<file path="config.mk">
export PLATFORM = ihp-sg13g2
export DESIGN_NAME = ssd_scan_driver
export DESIGN_NICKNAME = d
export VERILOG_FILES = /design/src/rtl/ssd_scan_driver.sv
export SDC_FILE = /design/constraint.sdc
export NUM_CORES = 1
export LEC_CHECK = 0
export BUFFER_PORTS_ARGS = -buffer_cell sg13g2_buf_4
export CORE_MARGIN = 35
export CORE_UTILIZATION = 58
export CTS_CLUSTER_SIZE = 7
export DETAILED_ROUTE_END_ITERATION = 7
export GPL_ROUTABILITY_DRIVEN = 1
export HOLD_SLACK_MARGIN = 0.12
export PLACE_DENSITY_LB_ADDON = 0.2
export SETUP_SLACK_MARGIN = 0.5
export SLEW_MARGIN = 20
export SYNTH_ARGS = -nofsm -noshare
export SYNTH_HDL_FRONTEND = slang
export SYNTH_SLANG_ARGS = --single-unit
</file>
<file path="constraint.sdc">
create_clock -name clk -period 1.5 [get_ports clk]
set_input_delay 0.225 -clock clk [delete_from_list [all_inputs] [get_ports clk]]
set_output_delay 0.225 -clock clk [all_outputs]
set_load 0.02 [all_outputs]
</file>
<file path="src/rtl/ssd_scan_driver.sv">
// Time-multiplexed common-anode 7-segment scan driver with a double-buffered hex word,
// internal 0-F decode, leading-zero blanking and PWM brightness.
module ssd_scan_driver #(
    parameter int NUM_DIGITS = 4,
    parameter int PRESCALE   = 50000,
    parameter int DIM_BITS   = 4
) (
    input  logic                      clk,
    input  logic                      reset_n,
    input  logic                      load,
    input  logic [4*NUM_DIGITS-1:0]   data_in,
    input  logic [NUM_DIGITS-1:0]     dp_in,
    input  logic                      blank_lz,
    input  logic [DIM_BITS-1:0]       brightness,
    output logic [6:0]                seg_n,
    output logic                      dp_n,
    output logic [NUM_DIGITS-1:0]     digit_en_n,
    output logic                      frame_done,
    output logic                      pending
);

    localparam int CNT_W = $clog2(PRESCALE);
    localparam int IDX_W = $clog2(NUM_DIGITS);

    localparam logic [CNT_W-1:0] CNT_LAST = CNT_W'(PRESCALE - 1);
    localparam logic [IDX_W-1:0] IDX_LAST = IDX_W'(NUM_DIGITS - 1);

    logic [CNT_W-1:0]          cnt;
    logic [IDX_W-1:0]          idx;
    logic [DIM_BITS-1:0]       pwm_cnt;

    logic [4*NUM_DIGITS-1:0]   act_data;
    logic [NUM_DIGITS-1:0]     act_dp;
    logic                      act_blank;
    logic [DIM_BITS-1:0]       act_bright;

    logic [4*NUM_DIGITS-1:0]   pend_data;
    logic [NUM_DIGITS-1:0]     pend_dp;
    logic                      pend_blank;
    logic [DIM_BITS-1:0]       pend_bright;

    logic                      tick;
    logic                      boundary;
    logic                      zero_run;
    logic [NUM_DIGITS-1:0]     blank_vec;
    logic [3:0]                cur_nib;
    logic                      cur_dp;
    logic                      cur_blank;
    logic [6:0]                dec_seg;
    logic                      show;
    logic [6:0]                seg_next;
    logic                      dp_next;
    logic [NUM_DIGITS-1:0]     en_next;

    assign tick     = (cnt == CNT_LAST);
    assign boundary = tick && (idx == IDX_LAST);

    always_ff @(posedge clk) begin
        if (!reset_n) begin
            cnt     <= '0;
            idx     <= '0;
            pwm_cnt <= '0;
        end else begin
            pwm_cnt <= pwm_cnt + 1'b1;
            if (tick) begin
                cnt <= '0;
                idx <= (idx == IDX_LAST) ? '0 : idx + 1'b1;
            end else begin
                cnt <= cnt + 1'b1;
            end
        end
    end

    // Active buffer only moves at the frame boundary; a load on that same edge stays pending.
    always_ff @(posedge clk) begin
        if (!reset_n) begin
            act_data    <= '0;
            act_dp      <= '0;
            act_blank   <= 1'b0;
            act_bright  <= '0;
            pend_data   <= '0;
            pend_dp     <= '0;
            pend_blank  <= 1'b0;
            pend_bright <= '0;
            pending     <= 1'b0;
        end else begin
            if (boundary && pending) begin
                act_data   <= pend_data;
                act_dp     <= pend_dp;
                act_blank  <= pend_blank;
                act_bright <= pend_bright;
            end
            if (load) begin
                pend_data   <= data_in;
                pend_dp     <= dp_in;
                pend_blank  <= blank_lz;
                pend_bright <= brightness;
                pending     <= 1'b1;
            end else if (boundary) begin
                pending <= 1'b0;
            end
        end
    end

    // A digit is blanked when it and every more significant nibble are zero.
    always_comb begin
        zero_run  = 1'b1;
        blank_vec = '0;
        cur_nib   = 4'h0;
        cur_dp    = 1'b0;
        cur_blank = 1'b0;
        for (int i = NUM_DIGITS - 1; i >= 0; i--) begin
            zero_run = zero_run && (act_data[4*i +: 4] == 4'h0);
            if (i != 0) begin
                blank_vec[i] = act_blank && zero_run;
            end
        end
        for (int i = 0; i < NUM_DIGITS; i++) begin
            if (idx == IDX_W'(i)) begin
                cur_nib   = act_data[4*i +: 4];
                cur_dp    = act_dp[i];
                cur_blank = blank_vec[i];
            end
        end
    end

    always_comb begin
        case (cur_nib)
            4'h0:    dec_seg = 7'h40;
            4'h1:    dec_seg = 7'h79;
            4'h2:    dec_seg = 7'h24;
            4'h3:    dec_seg = 7'h30;
            4'h4:    dec_seg = 7'h19;
            4'h5:    dec_seg = 7'h12;
            4'h6:    dec_seg = 7'h02;
            4'h7:    dec_seg = 7'h78;
            4'h8:    dec_seg = 7'h00;
            4'h9:    dec_seg = 7'h10;
            4'hA:    dec_seg = 7'h08;
            4'hB:    dec_seg = 7'h03;
            4'hC:    dec_seg = 7'h46;
            4'hD:    dec_seg = 7'h21;
            4'hE:    dec_seg = 7'h06;
            default: dec_seg = 7'h0E;
        endcase
    end

    // The first cycle of every slot is forced dark so the previous digit cannot ghost.
    always_comb begin
        show     = (pwm_cnt < act_bright) && (cnt != '0);
        seg_next = 7'h7F;
        dp_next  = 1'b1;
        en_next  = '1;
        if (show) begin
            en_next  = ~(NUM_DIGITS'(1) << idx);
            seg_next = cur_blank ? 7'h7F : dec_seg;
            dp_next  = ~cur_dp;
        end
    end

    always_ff @(posedge clk) begin
        if (!reset_n) begin
            seg_n      <= 7'h7F;
            dp_n       <= 1'b1;
            digit_en_n <= '1;
            frame_done <= 1'b0;
        end else begin
            seg_n      <= seg_next;
            dp_n       <= dp_next;
            digit_en_n <= en_next;
            frame_done <= boundary;
        end
    end

endmodule
</file>
# Yosys cells after proc, flatten, opt, wreduce, memory -nomap -nowiden
# Memory sizes are Yosys's and may differ from the RTL's. A register that Yosys moved wholly into a read port is not among the register bits.
# Cells that the tools add are included.
dict set report classes {
  add_sub_neg 3
  mul 0
  n_div 0
  magnitude_cmp 1
  n_eq_ne 4
  shift 1
  n_mux 14
  bitwise 4
  n_reduce_logical 17
}
# cell n
set ops {}
lappend ops {{adder 16 x 1 -> 16 bit, second input constant} 1}
lappend ops {{equality test 16 bit, second input constant} 1}
lappend ops {{two-way mux 4 bit} 4}
lappend ops {{nonzero test 16 bit} 1}
lappend ops {{zero test 4 bit} 3}
lappend ops {{two-way mux 1 bit} 9}
lappend ops {{logical AND 1 bit} 8}
lappend ops {{adder 4 x 1 -> 4 bit, second input constant} 1}
lappend ops {{equality test 2 bit, second input constant} 2}
lappend ops {{less-than comparator 4 bit} 1}
lappend ops {{NOT 4 bit} 1}
lappend ops {{left shift 1 x 2 -> 4 bit, first input constant} 1}
lappend ops {{NOT 1 bit} 3}
lappend ops {{OR reduction 3 bit} 1}
lappend ops {{adder 2 x 1 -> 2 bit, second input constant} 1}
lappend ops {{equality test 2 x 1 -> 1 bit, second input constant} 1}
lappend ops {{zero test 2 bit} 1}
lappend ops {{two-way mux 2 bit} 1}
lappend ops {{AND reduction 2 bit} 1}
lappend ops {{nonzero test 2 bit} 1}
lappend ops {{OR reduction 2 bit} 1}
dict set report word_totals {
  reg_bits 79
  latch_bits 0
  mem_bits_rw 0
  mem_bits_ro 112
  inputBits 28
  output_inout_bits 14
  wordCells 60
  mem_count 1
}
# name words width read_ports rd_ports_with_merged_regs wr line
set memory_table {}
lappend memory_table {{(name not given)} 16 7 1 1 0 128} ;# case (cur_nib)

# Depth between registers and ports, before layout
# Gate-level depths: netlist (run 1).
dict set report logic_depth {
  depth_word 8
  mapped_depth 7
  depth_no_buf 5
}

# Least setup slack after synthesis (run 1)
# OpenSTA, ideal clock, no wires.
dict set report synth_timing {
  kind {register to register}
  startpoint {register idx[0]}
  endpoint {register seg_n[6]}
  setup_ns 0.130
  t_arrival_ns 1.040
  required_ns 1.370
  path_slack_ns 0.331
  stages_incl_launch_ff 8
  n_path_buf 2
  period_less_slack_ns 1.169
  path_cell_list {dfrbpq_1 -> buf_2 -> mux4_1 -> buf_1 -> nand3b_1 -> o21ai_1 -> o21ai_1 -> nand3_1}
}
dict set report synth_via {
  elab_chain_len 5
  elab_cells_between_ends 12
  cone_classes {eq/ne: 3; mux: 7; reduce/logical: 2}
}
# element line
set synth_rtl {}
lappend synth_rtl {{from (decl)} 29} ;# logic [IDX_W-1:0] idx;
lappend synth_rtl {{from (signal assigned)} 67} ;# idx <= (idx == IDX_LAST) ? '0 : idx + 1'b1;
lappend synth_rtl {{equality test 2 x 1 -> 1 bit / zero test 2 bit (equally long branches)} 119} ;# if (idx == IDX_W'(i)) begin
lappend synth_rtl {{two-way mux 1 bit / two-way mux 4 bit (equally long branches) (3 in series)} 119}
lappend synth_rtl {{OR reduction 3 bit (no source line) / two-way mux 4 bit (equally long branches)} n/a}
lappend synth_rtl {{to (decl)} 15} ;# output logic [6:0] seg_n,
# Several ways; a longest one is shown, not always the timed one.
# A chain may end at the register's enable or synchronous reset.

# Worst setup path after layout (run 1)
dict set report layout_timing {
  startpoint {register cnt[15]}
  endpoint {register act_data[13]}
}
dict set report layout_via {
  elab_chain_len 3
}
# element line
set layout_rtl {}
lappend layout_rtl {{from (decl)} 28} ;# logic [CNT_W-1:0] cnt;
lappend layout_rtl {{from (signal assigned)} 69} ;# cnt <= cnt + 1'b1;
lappend layout_rtl {{equality test 16 bit} 55} ;# assign tick = (cnt == CNT_LAST);
lappend layout_rtl {{logical AND 1 bit} 56} ;# assign boundary = tick && (idx == IDX_LAST);
lappend layout_rtl {{logical AND 1 bit} 87} ;# if (boundary && pending) begin
lappend layout_rtl {{to (signal assigned)} 88} ;# act_data <= pend_data;
lappend layout_rtl {{to (decl)} 32} ;# logic [4*NUM_DIGITS-1:0] act_data;
# No other way between the ends.

==> results of run 1 <==
-- timing repair --
item,CTS,global route
endpoints found under the hold margin,26,0
endpoints found under the setup margin,56,56
hold buffers,31,0
pin swaps,33,21
resized for setup,49,37
setup buffers,35,19
cloned,0,0
-- cells in the final DEF (no fill, tap or decap), types with 14 or more instances in the layout --
master         count
nor2_1            15
buf_2             14
buf_8             28
tiehi             86
nand2_2           25
buf_4             43
inv_1             16
dlygate4sd3_1     31
dfrbpq_1          71
nand2_1           68
dfrbpq_2          15
nand2b_1          33
a21oi_1           51
buf_1             66
-- critical path, cell delays in order (launching register included) --
cell	delay, ns
dfrbpq_2	0.20
nand3_1	0.11
or2_2	0.18
nor4_2	0.17
buf_2	0.12
buf_8	0.08
buf_16	0.08
nand2_2	0.06
a21oi_1	0.12
-- Yosys cell counts --
master    count
nand3_1      13
dfrbpq_1     86
nand3b_1      5
buf_2         3
nor3_1        5
mux4_1        5
nand2_1      93
tiehi         1
nand4_1       7
or2_1         2
or3_1         2
a21oi_1      58
nor4_2        2
a21o_1        3
nor4_1        7
nor2_1       27
o21ai_1       6
nor2b_1       2
xnor2_1       9
and2_1        4
nand2b_1     35
xor2_1       12
inv_1         6
buf_1        20
-- cell type report --
| cell class | count | area (sq um) | share of cell area, % |
|---|---|---|---|
| multi-input cells | 297 | 3070 | 29.3 |
| repair buffers | 161 | 2010 | 19.2 |
| tie cells | 86 | 624 | 5.96 |
| flip-flops and latches | 86 | 4240 | 40.5 |
| inverters | 6 | 32.7 | 0.312 |
| clock buffers | 22 | 428 | 4.09 |
| clock inverters | 10 | 54.4 | 0.520 |
-- registers in the layout (all words and copies together), names as in the netlist, 7 cells and up --
register   flops
seg_n          7
cnt           16
pend_data     16
act_data      16
-- power groups by stage --
stage | Combinational [mW] | Sequential (mW) | Clock [mW]
2_1_floorplan | 0.0887 | 3.16 | 0
3_3_place_gp | 0.145 | 3.17 | 0
3_5_place_dp | 0.149 | 3.17 | 0
4_1_cts | 0.224 | 3.13 | 1.47
5_1_grt | 0.264 | 3.14 | 1.58
6_report | 0.242 | 3.14 | 1.47
-- layer usage --
layer / routed length [um] / share of wire, % / vias up
Metal5: 0 / 0 / -
Metal4: 755 / 4.9 / 0
Metal3: 6210 / 41 / 113
Metal2: 8320 / 54 / 1650
Metal1: - / - / 1857
-- through the flow --
| step | power, mW | instance area, sq um | utilization, % | std cells | setup WS (ns) |
|---|---|---|---|---|---|
| final | 4.85 | 10500 | 88.8 | 668 | 0.218 |
| after floorplan | 3.25 | 8030 | - | 498 | 0.452 |
| after global placement | 3.31 | 8630 | 73.2 | 551 | 0.215 |
| after detailed placement | 3.32 | 8630 | 73.2 | 551 | 0.141 |
| after global routing | 4.99 | 10500 | 88.8 | 668 | 0.124 |
| after CTS | 4.83 | 10100 | 85.8 | 649 | 0.270 |
-- worst paths after layout --
| path | slack [ns] | from | to | depth (start not counted) |
|---|---|---|---|---|
| worst min register to register | 0.30 | pend_data[6]$_SDFFE_PN0P_ | act_data[6]$_SDFFE_PN0P_ | 2 |
| worst max-delay path | 0.22 | cnt[15]$_SDFF_PP0_ | act_data[13]$_SDFFE_PN0P_ | 8 |
| worst min-delay path | 0.20 | reset_n | act_data[14]$_SDFFE_PN0P_ | 3 |
| worst max register to register | 0.22 | cnt[15]$_SDFF_PP0_ | act_data[13]$_SDFFE_PN0P_ | 8 |
-- cell families after synthesis --
group	after synthesis
DFF	86
and+or+nand+nor	204
buffers and inverters	29
AOI/OAI and AO/OA	67
muxes	5
xor gates and xnor gates	21
other	1
==> reports/results.txt, run 1 <==
run status: finished with violations
failing checks: fanout limit
port bufs: 41
# H-tree levels: 4
vias in the first global route: 3563
Seq cells post-synth: 86
clock slew at reported path FFs: 0.04 ns
Final Skew: 0.00687 ns
num rows: 28
Via Count: 3620
Cells after Synth: 413
Power Density: 464 nW/um^2
clock root buffer: buf_4
share of cells above drive strength 1: 23.5%
Worst Tran Pin Value: 0.203 ns
CTS tree: built
DIE AREA: 33000 sq um
Yosys cell types: 24
Worst Setup Start Kind: flip-flop
routed vias/inst: 5.42
Initial Util: 61.5%
post-DP HPWL: 9.56 mm
Area growth syn-to-layout: 44.4%
post-synthesis xor/xnor area fraction: 4.21%
Tap Count: 0
share of the synthesized area in the top cell type: 58.1%
Antenna Cells: 0
number of CTS-inserted buffers: 17
simple-gate portion of the synthesized area: 23.6%
Antenna Nets Post-Route: 0
GRT overflow: 0
GR Util Metal2: 15.2%
CP Class: reg2reg
Yosys Warn Count: 1
Logic pwr share: 5.0%
max-fanout violation count: 1
initial antenna violation count: 0
core area: 11800 sq um
Fin. Hold Viols: 0
Top Usage Layer GRT: Metal2
GR Layer Usage Metal4: 0.131%
Num Clock Sinks: 86
synthesized cell area: 7250 sq um
final wirelength: 15.3 mm
crit path DAT: 1.47 ns
maximum clock path buffer count: 2
max_slew headroom: 91.9%
post-synthesis compound-gate area fraction: 8.54%
Sw Pwr: 752 uW
MaxCap Viol Count: 0
final hold slack: 0.204 ns
Reg power frac: 64.7%
cell leakage power: 175 nW
Hold Crit Class: in2reg
multiplexer area fraction after synthesis: 2.63%
largest net degree at the start of global routing: 17
# fillers: 343
Final period util: 85.5%
RSZ-0062 raised after global routing: yes
die height: 182 um
VDD IR max: 5.06 mV
crit path time final: 1.28 ns
setup total negative slack: 0 ns
die span in x: 182 um
first-pass GRT wire length: 22.9 mm
leading post-synthesis cells by cell area: dfrbpq_1 58%, nand2_1 9.3%, a21oi_1 7.3%
Int Power: 4.10 mW
GR Util Metal3: 8.76%
Clock power frac: 30.3%
final setup fails: 0
largest area contributor in the netlist: dfrbpq_1
DR DRC count: 0
GRT Total Usage: 5.85%
crit end category: flip-flop
fmax: 0.780 GHz
Post-Syn Area per Cell: 17.6 sq um
final net count: 683
Seq/Total Area, Yosys: 58.1%
critical-path maximum fanout: 8
Net Sw Frac: 15.5%
RePlAce Congestion: 0.509
fin. max-slew vios: 0
drt pass-1 iters: 4
Skew-Pair Late Insertion Delay: 0.34 ns
WP data required: 1.69 ns
Wirelength per Cell: 22.9 um
First DRT Iteration DRCs: 220
largest family of logic cells by synthesized area: simple AND/OR/NAND/NOR gates
Ports: 42
(Power assumes the default switching activity.)
==> run 2: changes to the inputs <==
--- a/config.mk
+++ b/config.mk
@@ -5,6 +5,7 @@
 export SDC_FILE = /design/constraint.sdc
 export NUM_CORES = 1
 export LEC_CHECK = 0
+export ABC_AREA = 1
 export BUFFER_PORTS_ARGS = -buffer_cell sg13g2_buf_4
 export CORE_MARGIN = 35
 export CORE_UTILIZATION = 58
==> run 2 against run 1 <==
Effect of this change: the flow finishes with violations (fanout limit, setup timing); critical endpoint is now pending$_SDFFE_PN0P_; sequential share of layout area shrank 2.8 points; clock skew grew 0.0038 ns; critical path depth up 6; clock power about the same; global-route usage rose by 1.2 points; combinational power rose by 9.5%; power is 0.92% higher; register-to-register slack worse by 0.27 ns.
==> reports/results.txt, run 2 <==
run status: finished with violations
failing checks: fanout limit, setup timing
Design Power: 4.89 mW (+0.92%)
setup total negative slack: -0.198 ns (-0.198 ns)
Num Clock Sinks: 86 (unchanged)
synthesized cell area: 7380 sq um (+1.8%)
DR DRC count: 0 (unchanged)
# H-tree levels: 4 (unchanged)
Synth top cells by count: 86 x dfrbpq_1, 75 x nor2_1, 51 x inv_1, 35 x o21ai_1, 32 x a21oi_1
GRT Total Usage: 7.07% (+1.2 points)
MaxCap Viol Count: 0 (unchanged)
Initial Util: 59.9% (-1.6 points)
vias in the first global route: 3920 (+10%)
worst slack, placed: -0.00343 ns (-0.144 ns)
most used cell, CP: buf_8
die span in x: 183 um (+0.56%)
drt pass-1 iters: 5 (+1)
utilization after layout: 91.2% (+2.4 points)
Largest regs: act_data x16, cnt x16, pend_data x16
fmax: 0.644 GHz (-17%)
Post-Syn Area per Cell: 16.6 sq um (-5.5%)
design area: 11200 sq um (+7.3%)
final net count: 744 (+8.9%)
fin. max-slew vios: 0 (unchanged)
VDD IR max: 5.26 mV (+4.1%)
CTS tree: built
crit-path cells: inv_2 > nand4_1 > nor3_2 > and2_2 > and2_2 > nand2_2 > buf_4 > buf_8 > buf_8 > buf_8 > buf_8 > buf_8 > a21oi_2 > nor2_2
crit path DAT: 1.77 ns (+0.30 ns)
share of the synthesized area in the top cell type: 57.1% (-1.0 points)
num rows: 29 (+3.6%)
Sw Pwr: 832 uW (+11%)
WL Metal3: 7.71 mm (+24%)
Seq cells post-synth: 86 (unchanged)
Skew-Pair Late Insertion Delay: 0.34 ns (about the same)
routed vias/inst: 6.26 (+15%)
Antenna Nets Post-Route: 0 (unchanged)
most frequent cells in the layout: 86 x tiehi, 74 x dfrbpq_1, 69 x buf_1
Wirelength per Cell: 30.6 um (+34%)
final wirelength: 22.2 mm (+45%)
Final period util: 104% (+18 points)
leading post-synthesis cells by cell area: dfrbpq_1 57%, nor2_1 7.4%, nor3_2 5.3%
first-pass GRT wire length: 27.2 mm (+19%)
Max stage delay on crit path: 0.19 ns (about the same)
Antenna Cells: 0 (unchanged)
Critical-path top delay cell: dfrbpq_2
Yosys Warn Count: 1 (unchanged)
Area after DPL: 8710 sq um (+0.97%)
Net Sw Frac: 17.0% (+1.5 points)
GRT overflow: 0 (unchanged)
worst path bufs/invs: 7 (+4)
Cells after Synth: 445 (+7.7%)
critical-path maximum fanout: 2 (-6)
cell leakage power: 195 nW (+12%)
top-count cell post-synth: dfrbpq_1
crit path time final: 1.55 ns (+0.272 ns)
largest net degree at the start of global routing: 17 (unchanged)
Tap Count: 0 (unchanged)
Reg power frac: 64.3% (-0.4 points)
largest area contributor in the netlist: dfrbpq_1
clock root buffer: buf_4
CP Class: reg2reg
final non-filler cell total: 724 (+8.4%)
Via Count: 4529 (+25%)
Yosys cell types: 26 (+8.3%)
post-layout worst setup margin: -0.0537 ns (-0.272 ns)
Final Skew: 0.0107 ns (+0.00382 ns)
Hold Crit Class: in2reg
clock slew at reported path FFs: 0.04 ns (about the same)
Logic pwr share: 5.4% (+0.4 points)
number of CTS-inserted buffers: 17 (unchanged)
commonest non-fill, non-tap cell in the layout: tiehi
share of cells above drive strength 1: 35.9% (+12 points)
maximum clock path buffer count: 2 (unchanged)
final setup fails: 12 (+12)
max-fanout violation count: 1 (unchanged)
WP data required: 1.72 ns (+0.03 ns)
Post-Place Cells: 590 (+7.1%)
DIE AREA: 33400 sq um (+1.1%)
Ports: 42 (unchanged)
Int Power: 4.06 mW (-0.87%)
First DRT Iteration DRCs: 477 (+120%)
# fillers: 270 (-21%)
Fin. Hold Viols: 0 (unchanged)
Power Density: 436 nW/um^2 (-5.9%)
max_slew headroom: 89.0% (-2.9 points)
post-DP HPWL: 10.0 mm (+4.7%)
Seq/Total Area, Yosys: 57.1% (-1.0 points)
RSZ-0062 raised after global routing: yes
die height: 183 um (+0.56%)
RePlAce Congestion: 0.500 (-1.9%)
Worst Tran Pin Value: 0.277 ns (+0.0738 ns)
initial antenna violation count: 0 (unchanged)
Clock power frac: 30.2% (about the same)
Worst Setup Start Kind: flip-flop
Crit path max-delay family: simple AND/OR/NAND/NOR gates
Metal4 wire len: 3.25 mm (+330%)
Main synth FF type: dfrbpq_1
wl on Metal2: 11.2 mm (+34%)
final hold slack: 0.188 ns (-0.0155 ns)
crit end category: flip-flop
port bufs: 41 (unchanged)
core area: 12300 sq um (+4.5%)
Area growth syn-to-layout: 52.1%
## run 2: cell types whose count changed in the layout (fill, tap and decap cells not counted), moves of 9 or more
| cell | previous run | this run |
|---|---|---|
| nor2_1 | 15 | 29 |
| nand2_2 | 25 | 10 |
| a21oi_1 | 51 | 29 |
| nand2b_1 | 33 | 3 |
| buf_16 | 1 | 10 |
| xor2_1 | 12 | 0 |
| nand2_1 | 68 | 25 |
| nor3_2 | 4 | 42 |
| xnor2_1 | 9 | 0 |
| inv_1 | 16 | 48 |
| nor2_2 | 12 | 67 |
| inv_2 | 0 | 14 |
| nor3_1 | 1 | 12 |
| o21ai_1 | 6 | 35 |
## run 2: worst reg2reg max path: stages, from the launching register on
cell and delay [ns]:
dfrbpq_2 0.19, inv_2 0.03, nand4_1 0.18, nor3_2 0.14
and2_2 0.14, and2_2 0.11, nand2_2 0.07, buf_4 0.09
buf_8 0.07, buf_8 0.07, buf_8 0.07, buf_8 0.07
buf_8 0.07, a21oi_2 0.07, nor2_2 0.05
## run 2: final timing paths
kind	startpoint	to	slack [ns]	depth (start not counted)
min reg2reg	pwm_cnt[3]$_SDFF_PN0_	pwm_cnt[3]$_SDFF_PN0_	0.30	1
max	cnt[10]$_SDFF_PP0_	pending$_SDFFE_PN0P_	-0.05	14
min	reset_n	pwm_cnt[3]$_SDFF_PN0_	0.19	4
max reg2reg	cnt[10]$_SDFF_PP0_	pending$_SDFFE_PN0P_	-0.05	14
## run 2: per-layer routing
metal | track usage (%) | vias to the layer above | share of wire [%]
Metal4 | 0.520 | 12 | 15
Metal1 | - | 1984 | -
Metal5 | 0 | - | 0.34
Metal2 | 19.5 | 2094 | 50
Metal3 | 9.37 | 439 | 35
## run 2: kinds of logic after synthesis
family	synth area share [%]
AO/OA/AOI/OAI	9.17
buffers and inverters	6.96
flip-flops	57.1
other	0.0983
AND/OR/NAND/NOR	26.7
## run 2: what timing repair did
action | in CTS | in global routing
pin swaps | 31 | 31
hold buffers | 29 | 0
setup buffers | 65 | 13
resized for setup | 97 | 66
endpoints found under the hold margin | 25 | 0
setup endpoints to repair | 55 | 57
## run 2: cell type report
| class | count | area (sq um) | area share (%) |
|---|---|---|---|
| multi-input cells | 285 | 3000 | 26.7 |
| repair buffers | 184 | 2550 | 22.7 |
| tie cells | 86 | 624 | 5.56 |
| inverters | 56 | 376 | 3.35 |
| clock inverters | 10 | 54.4 | 0.485 |
| clock buffers | 17 | 392 | 3.49 |
| flip-flops and latches | 86 | 4230 | 37.7 |
## run 2: power groups by stage
stage	Clock [mW]	Sequential [mW]	Combinational, mW
after detailed placement	0	3.17	0.153
final	1.48	3.15	0.265
after global placement	0	3.17	0.149
after CTS	1.44	3.14	0.221
after global routing	1.58	3.15	0.283
after floorplan	0	3.17	0.0894
==> run 3: changes to the inputs <==
--- a/config.mk
+++ b/config.mk
@@ -12,6 +12,7 @@
 export CTS_CLUSTER_SIZE = 7
 export DETAILED_ROUTE_END_ITERATION = 7
 export GPL_ROUTABILITY_DRIVEN = 1
+export GPL_TIMING_DRIVEN = 0
 export HOLD_SLACK_MARGIN = 0.12
 export PLACE_DENSITY_LB_ADDON = 0.2
 export SETUP_SLACK_MARGIN = 0.5
==> run 3 against run 2 <==
Effect of this change: the flow still finishes with violations (fanout limit, setup timing); utilization shrank 1.8 points; clock-buffer cell count grew 5; clock skew shrank 0.0046 ns; final cell count grew 1.2%; critical endpoint unchanged.
==> reports/results.txt, run 3 (synthesis results as in run 2) <==
first-pass GRT wire length: 26.8 mm (-1.5%)
crit-path cells: inv_2 > nand4_1 > nor3_2 > and2_2 > and2_2 > nand2_2 > buf_1 > buf_2 > buf_2 > buf_1 > buf_1 > buf_2 > a21oi_2 > nor2_2
Sw Pwr: 792 uW (-4.8%)
First DRT Iteration DRCs: 282 (-41%)
Net Sw Frac: 16.2% (-0.76 points)
VDD IR max: 5.64 mV (+7.1%)
Hold Path Origin: load
Skew-Pair Late Insertion Delay: 0.34 ns (about the same)
max_slew headroom: 89.9% (+0.93 points)
setup total negative slack: -1.56 ns (-1.36 ns)
MaxCap Viol Count: 0 (unchanged)
fin. max-slew vios: 0 (unchanged)
Power Density: 443 nW/um^2 (+1.7%)
Area after DPL: 8720 sq um (about the same)
Max stage delay on crit path: 0.20 ns (about the same)
Logic pwr share: 4.8% (-0.6 points)
FF-to-FF Start: cnt[12]$_SDFF_PP0_
Critical-path top delay cell: dfrbpq_2
design area: 11000 sq um (-2.0%)
clock slew at reported path FFs: 0.04 ns (about the same)
register area: 4230 sq um (-0.13%)
Fin. Hold Viols: 0 (unchanged)
number of CTS-inserted buffers: 17 (unchanged)
die height: 183 um (unchanged)
Initial Util: 59.9% (unchanged)
Final Skew: 0.00606 ns (-0.00463 ns)
Final period util: 108% (+4.7 points)
run status: finished with violations
DIE AREA: 33400 sq um (unchanged)
Hold Crit Class: in2reg
vias in the first global route: 4015 (+2.4%)
max-fanout violation count: 1 (unchanged)
final wirelength: 19.5 mm (-12%)
RSZ-0062 raised after global routing: yes
drt pass-1 iters: 5 (unchanged)
CP startpoint: cnt[12]$_SDFF_PP0_
crit end category: flip-flop
largest net degree at the start of global routing: 17 (unchanged)
area occupied by multi-input gates: 2980 sq um (-0.67%)
Antenna Cells: 0 (unchanged)
Crit path max-delay family: simple AND/OR/NAND/NOR gates
RePlAce Congestion: 0.501 (+0.32%)
crit path DAT: 1.85 ns (+0.08 ns)
Clock power frac: 30.7% (+0.5 points)
die span in x: 183 um (unchanged)
initial antenna violation count: 0 (unchanged)
Antenna Nets Post-Route: 0 (unchanged)
post-DP HPWL: 10.5 mm (+4.9%)
Num Clock Sinks: 86 (unchanged)
WP data required: 1.72 ns (about the same)
GRT Total Usage: 6.92% (-0.14 points)
crit path time final: 1.62 ns (+0.0700 ns)
Worst Setup Start Kind: flip-flop
Reg power frac: 64.4% (about the same)
maximum clock path buffer count: 2 (unchanged)
fmax: 0.616 GHz (-4.3%)
CTS tree: built
routed vias/inst: 5.80 (-7.2%)
# fillers: 350 (+30%)
GRT overflow: 0 (unchanged)
core area: 12300 sq um (unchanged)
Largest regs: act_data x16, cnt x16, pend_data x16
worst path bufs/invs: 7 (unchanged)
failing checks: fanout limit, setup timing
final setup fails: 26 (+14)
Wirelength per Cell: 26.6 um (-13%)
num rows: 29 (unchanged)
clock root buffer: buf_4
post-layout worst setup margin: -0.124 ns (-0.0700 ns)
share of cells above drive strength 1: 33.3% (-2.6 points)
most frequent cells in the layout: 93 x buf_1, 86 x tiehi, 77 x dfrbpq_1
Ports: 42 (unchanged)
port bufs: 39 (-4.9%)
DR DRC count: 0 (unchanged)
critical-path maximum fanout: 2 (unchanged)
Via Count: 4255 (-6.0%)
Tap Count: 0 (unchanged)
CP Class: reg2reg
cell leakage power: 189 nW (-3.3%)
Area growth syn-to-layout: 49.1%
Worst Tran Pin Value: 0.254 ns (-0.0233 ns)
# H-tree levels: 4 (unchanged)
final net count: 748 (+0.54%)
commonest non-fill, non-tap cell in the layout: buf_1
Int Power: 4.09 mW (+0.57%)
[run 3: cell count changes in the layout (fill, tap and decap cells not counted), sizes merged]
cell | previous run | this run
buf | 172 | 185
dlygate4sd3 | 29 | 25
[run 3: path summary, 6_finish.rpt]
path	to	slack [ns]	cells past startpoint
max	pending$_SDFFE_PN0P_	-0.12	14
max reg2reg	pending$_SDFFE_PN0P_	-0.12	14
min reg2reg	pwm_cnt[3]$_SDFF_PN0_	0.29	1
min	pend_bright[1]$_SDFFE_PN0P_	0.20	3
[run 3: per-layer routing]
layer   track usage [%]  wire length, um  vias up
Metal5                0                0        -
Metal4            0.572             2260        0
Metal3             9.57             7160      278
Metal2             18.6            10100     1976
Metal1                -                -     2001
[run 3: cell type report]
class                   instances  area share, %
tie cells                      86           5.67
multi-input cells             285           27.1
inverters                      56           3.26
clock buffers                  22           3.89
plain buffers                  17           2.46
repair buffers                171           18.7
flip-flops and latches         86           38.4
clock inverters                10          0.495
[run 3: timing repair]
action / CTS / global route
setup endpoints to repair: 56 / 59
endpoints found under the hold margin: 25 / 0
setup buffers: 76 / 15
gates cloned: 0 / 0
pin swaps: 33 / 20
hold buffers: 25 / 0
resized for setup: 76 / 60
[run 3: metrics by stage]
stage	total power [mW]	cells	hold WS (ns)	util, %	setup WS, ns
2_1_floorplan	3.25	530	0.247	-	0.190
3_3_place_gp	3.31	569	0.254	69.8	0.0158
3_5_place_dp	3.33	585	0.257	70.8	-0.241
4_1_cts	4.84	718	0.174	86.3	0.0868
5_1_grt	5.00	733	0.168	89.4	-0.198
6_report	4.88	733	0.195	89.4	-0.124
[run 3: worst reg2reg max path: stages (launching register included)]
cell and delay, ns:
dfrbpq_2 0.20, inv_2 0.04, nand4_1 0.21, nor3_2 0.16, and2_2 0.15, and2_2 0.11
nand2_2 0.07, buf_1 0.08, buf_2 0.08, buf_2 0.07, buf_1 0.07, buf_1 0.07
buf_2 0.09, a21oi_2 0.07, nor2_2 0.04
[run 3: power by group through the flow]
stage / Sequential (mW) / Clock [mW] / Combinational [mW]
final: 3.14 / 1.50 / 0.236
after global routing: 3.14 / 1.60 / 0.255
after CTS: 3.14 / 1.49 / 0.205
after detailed placement: 3.17 / 0 / 0.157
after global placement: 3.17 / 0 / 0.144
after floorplan: 3.17 / 0 / 0.0894
